--- config.mk ---
export PLATFORM = asap7
export DESIGN_NAME = ifetch_queue
export DESIGN_NICKNAME = d
export VERILOG_FILES = /design/src/rtl/ifetch_queue.sv
export SDC_FILE = /design/constraint.sdc
export NUM_CORES = 1
export LEC_CHECK = 0
export BUFFER_PORTS_ARGS = -buffer_cell BUFx2_ASAP7_75t_R
export CAP_MARGIN = 25
export CELL_PAD_IN_SITES_DETAIL_PLACEMENT = 0
export CELL_PAD_IN_SITES_GLOBAL_PLACEMENT = 2
export CORE_ASPECT_RATIO = 0.9
export CORE_MARGIN = 1
export CORE_UTILIZATION = 35
export CORNER = WC
export DETAILED_ROUTE_END_ITERATION = 12
export GPL_TIMING_DRIVEN = 0
export PLACE_DENSITY_LB_ADDON = 0.2
export SKIP_LAST_GASP = 1
export SYNTH_ARGS = -nofsm -noshare
export SYNTH_HDL_FRONTEND = slang
export SYNTH_SLANG_ARGS = --single-unit
--- constraint.sdc ---
# times in ps, capacitances in fF
create_clock -name clk -period 690 [get_ports clk]
set_clock_uncertainty 5 [all_clocks]
set_input_delay 103.5 -clock clk [delete_from_list [all_inputs] [get_ports clk]]
set_output_delay 103.5 -clock clk [all_outputs]
set_load 1 [all_outputs]
--- src/rtl/ifetch_queue.sv ---
// rtl/ifetch_queue.sv - instruction fetch queue feeding the 16-bit decoder
//
// Purpose: fetches aligned 32-bit words from the instruction bus, splits each
// word into two 16-bit instructions (low halfword first), buffers them in a
// halfword FIFO and offers the head instruction to the decoder every cycle.
// A redirect flushes the FIFO and restarts fetch at the new halfword PC.
//
// Ports:
//   clk          in   1    clock
//   reset        in   1    asynchronous, active-high reset
//   mem_req      out  1    fetch request, held until mem_ack
//   mem_addr     out  RV   word address of the fetch, stable while mem_req
//   mem_ack      in   1    one-cycle completion pulse, mem_rdata valid
//   mem_rdata    in   32   fetched word, [15:0] at addr, [31:16] at addr+2
//   dec_ready    in   1    decoder accepts an instruction this cycle
//   redirect     in   1    flush queue and restart fetch at redirect_pc
//   redirect_pc  in   RV   new PC, bit 0 ignored
//   ins          out  16   instruction at the FIFO head (0 when empty)
//   ins_pc       out  RV   address of ins
//   idone        out  1    ins valid and taken by the decoder this cycle
module ifetch_queue #(
   parameter int             RV       = 32,
   parameter int             DEPTH    = 4,
   parameter logic [RV-1:0]  RESET_PC = '0
) (
   input  logic          clk,
   input  logic          reset,
   output logic          mem_req,
   output logic [RV-1:0] mem_addr,
   input  logic          mem_ack,
   input  logic [31:0]   mem_rdata,
   input  logic          dec_ready,
   input  logic          redirect,
   input  logic [RV-1:0] redirect_pc,
   output logic [15:0]   ins,
   output logic [RV-1:0] ins_pc,
   output logic          idone
);

   localparam int PW = $clog2(DEPTH);
   localparam int CW = PW + 1;
   localparam logic [CW-1:0] DEPTH_C = CW'(DEPTH);

   typedef enum logic [1:0] {
      S_IDLE = 2'd0,
      S_WAIT = 2'd1,
      S_DROP = 2'd2
   } state_t;

   state_t        r_state;
   state_t        w_state_nxt;
   logic [RV-1:0] r_addr;
   logic [RV-1:0] w_addr_nxt;
   logic [RV-1:0] r_pend_addr;
   logic [RV-1:0] w_pend_nxt;
   logic          r_skip_low;
   logic          w_skip_nxt;
   logic [CW-1:0] r_count;
   logic [CW-1:0] w_count_nxt;
   logic [PW-1:0] r_rd_ptr;
   logic [PW-1:0] r_wr_ptr;
   logic [RV-1:0] r_ins_pc;
   logic [15:0]   r_mem [DEPTH];

   logic          w_empty;
   logic [CW-1:0] w_free;
   logic          w_can_fetch;
   logic          w_push;
   logic [CW-1:0] w_push_n;
   logic          w_pop;
   logic [RV-1:0] w_redir_word;
   logic [RV-1:0] w_redir_half;

   assign w_redir_word = redirect_pc & ~RV'(3);
   assign w_redir_half = redirect_pc & ~RV'(1);

   assign w_empty     = (r_count == '0);
   assign w_free      = DEPTH_C - r_count;
   // Two free slots are always reserved before fetching, so a full word can
   // land even when skip_low is clear; the FIFO therefore never overflows.
   assign w_can_fetch = (w_free >= CW'(2));

   // Data is kept only for an ack in WAIT that is not cancelled by a
   // same-cycle redirect; acks in IDLE (stale) and DROP are discarded.
   assign w_push   = (r_state == S_WAIT) && mem_ack && !redirect;
   assign w_push_n = !w_push ? '0 : (r_skip_low ? CW'(1) : CW'(2));

   assign idone  = !w_empty && dec_ready && !redirect;
   assign w_pop  = idone;
   assign ins    = w_empty ? 16'h0000 : r_mem[r_rd_ptr];
   assign ins_pc = r_ins_pc;

   // FSM next-state and request outputs
   always_comb begin
      w_state_nxt = r_state;
      w_addr_nxt  = r_addr;
      w_pend_nxt  = r_pend_addr;
      w_skip_nxt  = r_skip_low;
      mem_req     = (r_state != S_IDLE);
      mem_addr    = r_addr;

      if (redirect) begin
         w_skip_nxt = redirect_pc[1];
      end

      case (r_state)
         S_IDLE: begin
            if (redirect) begin
               w_addr_nxt = w_redir_word;
            end else if (w_can_fetch) begin
               w_state_nxt = S_WAIT;
            end
         end
         S_WAIT: begin
            if (mem_ack) begin
               w_state_nxt = S_IDLE;
               if (redirect) begin
                  w_addr_nxt = w_redir_word;
               end else begin
                  w_addr_nxt = r_addr + RV'(4);
                  w_skip_nxt = 1'b0;
               end
            end else if (redirect) begin
               // mem_addr must stay put while the request is outstanding,
               // so the redirect target is parked until the ack arrives.
               w_state_nxt = S_DROP;
               w_pend_nxt  = w_redir_word;
            end
         end
         S_DROP: begin
            if (mem_ack) begin
               w_state_nxt = S_IDLE;
               w_addr_nxt  = redirect ? w_redir_word : r_pend_addr;
            end else if (redirect) begin
               w_pend_nxt = w_redir_word;
            end
         end
         default: begin
            w_state_nxt = S_IDLE;
         end
      endcase
   end

   // FIFO occupancy: redirect flushes and wins over any push or pop
   always_comb begin
      w_count_nxt = r_count;
      if (redirect) begin
         w_count_nxt = '0;
      end else begin
         w_count_nxt = r_count + w_push_n - {{(CW-1){1'b0}}, w_pop};
      end
   end

   always_ff @(posedge clk or posedge reset) begin
      if (reset) begin
         r_state     <= S_IDLE;
         r_addr      <= RESET_PC & ~RV'(3);
         r_pend_addr <= RESET_PC & ~RV'(3);
         r_skip_low  <= RESET_PC[1];
         r_count     <= '0;
         r_rd_ptr    <= '0;
         r_wr_ptr    <= '0;
         r_ins_pc    <= RESET_PC & ~RV'(1);
      end else begin
         r_state     <= w_state_nxt;
         r_addr      <= w_addr_nxt;
         r_pend_addr <= w_pend_nxt;
         r_skip_low  <= w_skip_nxt;
         r_count     <= w_count_nxt;
         if (redirect) begin
            r_rd_ptr <= '0;
            r_wr_ptr <= '0;
            r_ins_pc <= w_redir_half;
         end else begin
            r_rd_ptr <= r_rd_ptr + {{(PW-1){1'b0}}, w_pop};
            r_wr_ptr <= r_wr_ptr + w_push_n[PW-1:0];
            if (w_pop) begin
               r_ins_pc <= r_ins_pc + RV'(2);
            end
         end
      end
   end

   // Halfword storage; contents are only observed through the count, so
   // the array needs no reset.
   always_ff @(posedge clk) begin
      if (w_push) begin
         if (r_skip_low) begin
            r_mem[r_wr_ptr] <= mem_rdata[31:16];
         end else begin
            r_mem[r_wr_ptr]            <= mem_rdata[15:0];
            r_mem[r_wr_ptr + PW'(1)]   <= mem_rdata[31:16];
         end
      end
   end

endmodule

== After elaboration in Yosys (flattened, before gate mapping) ==
Memories as Yosys holds them, arrays and structs flattened.
Index checks and enable logic that the tools add are counted.

* Bits of input ports: 69
* Register bits after elaboration: 106
* Output and inout port bits: 82
* RAM bits: 64
* Logic and storage cells: 74
* Memories kept: 1

{| class="wikitable"
|+ Memory list
! memory !! words !! bits a word !! read ports !! clocked after Yosys merged registers in !! write ports !! RTL line !! text
|-
| r_mem || 4 || 16 || 1 || 0 || 2 || 63 || <nowiki>logic [15:0] r_mem [DEPTH];</nowiki>
|}

* Reduce and logical (&&, ||, !) cells: 15
* $lt $le $gt $ge: 1
* Equal/unequal tests: 8
* Mux-type cells: 31
* Bitwise gates (word level): 2
* Add/sub/neg operators: 8

{| class="wikitable"
|+ Operators by type and width
! operator !! number
|-
| two-way mux 32 bit || 7
|-
| one-hot mux 32 bit (3 select lines) || 1
|-
| adder 32 x 2 -> 32 bit (second input constant) || 1
|-
| adder 32 x 3 -> 32 bit (second input constant) || 1
|-
| two-way mux 16 bit || 2
|-
| two-way mux 2 bit || 9
|-
| two-way mux 1 bit || 10
|-
| inequality test 2 bit (second input constant) || 5
|-
| AND reduction 4 bit || 2
|-
| one-hot mux 2 bit (3 select lines) || 1
|-
| logical AND 1 bit || 4
|-
| nonzero test 2 bit || 2
|-
| adder 3 x 2 -> 3 bit || 1
|-
| greater-or-equal comparator 3 x 2 -> 1 bit (second input constant) || 1
|-
| zero test 3 bit || 1
|-
| two-way mux 3 bit || 1
|-
| inequality test 3 bit (second input constant) || 1
|-
| nonzero test 3 bit || 1
|-
| subtractor 3 x 1 -> 3 bit || 1
|-
| subtractor 3 bit (first input constant) || 1
|-
| adder 2 x 1 -> 2 bit || 1
|-
| adder 2 x 1 -> 2 bit (second input constant) || 1
|-
| adder 2 bit || 1
|-
| equality test 2 x 1 -> 1 bit (second input constant) || 1
|-
| other kinds (7) || 8
|}

== Depth between registers and ports, before layout ==
* Depth in word-level cells: 7
* Depth in mapped cells: 11
* Mapped depth without buffers: 10

== Worst setup path after synthesis ==
No wires, ideal clock.

* Kind: reg2reg
* From: register r_count[1]
* To: register r_count[2]
* Required time: 650.9 ps
* Cell stages (with the launch flop): 12
* Period minus slack after synthesis: 609.1 ps
* Library setup time: 34.1 ps
* Buffers on the path: 2
* Arrival: 570.0 ps
* Slack: 80.9 ps
* Cell sequence: DFFASRHQNx1 BUFx2 NAND3x1 NAND2x1 BUFx2 XOR2x2 OR3x1 INVx1 FAx1 XNOR2x2 AND3x1 OA21x2

* Longest elaborated chain between the ends: 6
* Elaborated cells on any way between the ends: 7
* Those cells by class: 2 x add/sub; 1 x mux; 4 x reduce/logical

{| class="wikitable"
|+ RTL lines
! item !! RTL line !! text
|-
| start: declaration || 58 || <nowiki>logic [CW-1:0] r_count;</nowiki>
|-
| start signal: assignment || 169 || <nowiki>r_count <= w_count_nxt;</nowiki>
|-
| branches (longest 4 deep; another with adder 3 x 2 -> 3 bit) || -- ||
|-
| subtractor 3 x 1 -> 3 bit (*) || 150 || <nowiki>w_count_nxt = r_count + w_push_n - {{(CW-1){1'b0}}, w_pop};</nowiki>
|-
| two-way mux 3 bit (*) || 147 || <nowiki>if (redirect) begin</nowiki>
|-
| net w_count_nxt[2] || 59 || <nowiki>logic [CW-1:0] w_count_nxt;</nowiki>
|}

Mark *: on every way through the listed nets, which the timed path passes.
A chain may end at the register's enable or synchronous reset.

== Final worst setup path ==
Same ends and word-level chain as after synthesis.

==> flow_metrics.env <==
export IMPL_port_buffers=148
export IMPL_fp_row_count=71
export IMPL_switching_share=0.3396
export IMPL_power_frac_comb=0.399
export IMPL_synth_simple_area_share=0.1869
export IMPL_hold_viol=0
export IMPL_fin_nets=1472
export IMPL_period_minus_slack_ps=653.8
export IMPL_ant_nets=0
export IMPL_synth_warning_count=1
export IMPL_end_kind="register"
export IMPL_async_flop_share=0.6213
export IMPL_via_per_inst=7.849
export IMPL_gp_congestion=0.5685
export IMPL_start_util=0.3569
export IMPL_p_total_mw=1.220
export IMPL_synthFlopType="DFFASRHQNx1"
export IMPL_p_switching_uw=414.3
export IMPL_drcViolationCount=0
export IMPL_crit_required_ps=765
export IMPL_synth_top_cell_by_area="DFFASRHQNx1"
export IMPL_totalNegativeSetupSlack_ps=0
export IMPL_tightest_slew_ps=135.1
export IMPL_leakage_nw=1798
export IMPL_clock_latency_ps=117
export IMPL_synth_top_area_share=0.2687
export IMPL_grt_pass1_vias=10380
export IMPL_power_density_nw_per_um2=6890
export IMPL_dieArea_sq_um=509.7
export IMPL_grtUsageTotal=0.1033
export IMPL_post_route_util=0.4264
export IMPL_setup_viol=0
export IMPL_post_place_ws_ps=-0.7029
export IMPL_worstPathMaxFanout=10
export IMPL_synth_most_common_cell="INVx1"
export IMPL_n_antenna_cell=0
export IMPL_synth_compound_area_frac=0.2978
export IMPL_clk_pin_slew_ps=21
export IMPL_worstHoldPathType="input pin to register"
export IMPL_dpl_hpwl_um=3277
export IMPL_syn2layout_area_growth_pct=19.49
export IMPL_ir_drop_mv=2.712
export IMPL_worst_slack_ps=36.18
export IMPL_rsz0062_at_grt="false"
export IMPL_clockPowerShare=0.236
export IMPL_grt_max_degree=38
export IMPL_cts_root_buf="BUFx8"
export IMPL_cp_arrival_ps=729
export IMPL_clkSinkCount=169
export IMPL_drtPass1Iterations=4
export IMPL_wl_per_cell_um=2.829
export IMPL_grt_pass1_wl_um=6352
export IMPL_fmax_mhz=1529
export IMPL_ys_seq_area_frac=0.3946
export IMPL_coreArea_sq_um=415.1
export IMPL_syn_area_per_cell_sq_um=0.1317
export IMPL_synth_distinct_cells=41
export IMPL_drt_first_iter_violations=306
export IMPL_cts_htree_levels=4
export IMPL_syn_inst=1125
export IMPL_synth_area_sq_um=148.1
export IMPL_vias=12220
export IMPL_finalCritPeriodShare=0.9476
export IMPL_maxSlewViolCount=0
export IMPL_slew_headroom=0.5777
export IMPL_start_kind="register"
export IMPL_synth_area_leaders="DFFASRHQNx1 (27%), DFFHQNx1 (13%), NAND2x1 (6.4%)"
export IMPL_maxCapViolCount=0
export IMPL_fp_dieW_um=23.69
export IMPL_crit_type="register to register"
export IMPL_cts_buffers=17
export IMPL_power_internal_uw=803.6
export IMPL_layout_drive_gt1_share=0.3208
export IMPL_synth_comb_area_leader="compound AO/OA/AOI/OAI gates"
export IMPL_status="finished, final reports clean"
export IMPL_synthTopCellsByCount="INVx1 (152), NAND2x1 (109), DFFASRHQNx1 (105)"
export IMPL_yosys_area_share_adder=0.001378
export IMPL_gr_total_overflow=0
export IMPL_ys_ff_latch=169
export IMPL_whs_ps=19.84
export IMPL_clock_path_buffers=2
export IMPL_seq_power_share=0.364
export IMPL_fp_dieH_um=21.52
export IMPL_cts_tree="built"
export IMPL_io_pin_count=151
export IMPL_totalWireLength_um=4404
export IMPL_synth_xor_xnor_area_share=0.03031
[state kept, by name (all words and copies together), names as in the netlist, 2 cells and up]
register / flops
ins_pc: 31
mem_addr: 32
r_count: 3
r_mem: 64
r_pend_addr: 32
r_rd_ptr: 2
r_state: 2
r_wr_ptr: 2
[cell type report]
class | count | area, sq um
inverters | 152 | 6.692
well taps | 142 | 4.141
fillers | 2251 | 238.1
multi-input cells | 719 | 76.63
plain buffers | 83 | 6.444
tie cells | 106 | 4.636
clock inverters | 2 | 0.1458
flip-flops and latches | 169 | 58.47
clock buffers | 30 | 7.946
repair buffers | 154 | 11.91
[power by group through the flow]
stage | Combinational (mW) | Clock [mW] | Sequential, mW
after floorplan | 0.372 | 0 | 0.438
after global placement | 0.481 | 0 | 0.450
after detailed placement | 0.485 | 0 | 0.449
after CTS | 0.488 | 0.291 | 0.445
after global routing | 0.515 | 0.299 | 0.451
final | 0.487 | 0.288 | 0.444
[layout by cell type, fill, tap and decap left out, types with 4 or more instances in the layout]
cell type,synthesis,final
OAI22x1,8,8
XNOR2x2,26,26
OA22x2,6,6
BUFx16f,0,18
AO21x1,96,96
DFFHQNx1,64,64
AOI22x1,12,12
AO22x1,29,29
AND4x1,4,4
DFFASRHQNx1,105,105
AND2x2,22,22
AOI21x1,37,37
OR2x2,12,12
OA222x2,6,6
OA21x2,33,33
NAND2x1,109,109
OR5x1,9,9
TIEHIx1,1,105
OA211x2,72,72
AO32x1,13,13
OR4x1,15,15
OAI21x1,35,35
BUFx2,75,231
AO221x1,33,33
OR3x1,33,33
INVx1,152,151
BUFx6f,4,4
AND3x1,20,20
NOR2x1,75,75
[per-stage QoR]
step                      area, sq um  cells
after CTS                       176.9   1555
after detailed placement        168.6   1522
after global routing            177.0   1557
final                           177.0   1557
after global placement          167.6   1519
after floorplan                 152.7   1229
[timing repair]
item	in CTS	in global routing
setup endpoints to repair	1	1
hold buffers	1	0
pin swaps	0	0
hold endpoints to repair	7	0
gates resized for setup	1	0
setup buffers	0	2
[worst paths after layout]
check | slack, ps | startpoint | cells after the start | endpoint
worst min-delay path | 20 | redirect_pc[12] | 2 | r_pend_addr[12]$_DFFE_PP0P_
worst max-delay path | 36 | r_count[1]$_DFF_PP0_ | 11 | r_count[2]$_DFF_PP0_
min in group asynchronous | 28 | reset | 3 | mem_addr[22]$_DFFE_PP0P_
worst max register to register | 36 | r_count[1]$_DFF_PP0_ | 11 | r_count[2]$_DFF_PP0_
max in group asynchronous | 536 | reset | 4 | ins_pc[1]$_DFFE_PP0P_
worst min register to register | 73 | r_mem[1][8]$_DFFE_PP_ | 1 | r_mem[1][8]$_DFFE_PP_
[worst max-delay path, stage by stage, from the launching register on]
cell and delay [ps]:
DFFASRHQNx1 83, BUFx2 51, NAND3x2 58, NAND2x1 64, BUFx2 74, XOR2x2 56, OR3x1 45, INVx1 22
FAx1 33, XNOR2x2 53, AND3x1 37, OA21x2 31
[metal layers]
metal,up-vias,global-route usage,wire length [um]
M7,-,0,0
M5,2,0.02047,108
M1,4354,-,-
M3,787,0.1791,1885
M2,6955,0.2762,1961
M4,123,0.03332,447
M6,0,0,0
[cells by family (layout without fill, tap and decap cells)]
group | Yosys count | after routing
flip-flops | 169 | 169
AO/OA/AOI/OAI | 383 | 383
buffers and inverters | 235 | 421
AND/OR/NAND/NOR | 307 | 307
adder cells (fa/ha/maj) | 1 | 1
other | 2 | 106
XOR/XNOR | 28 | 28
Power figures use the tool's default switching activity.
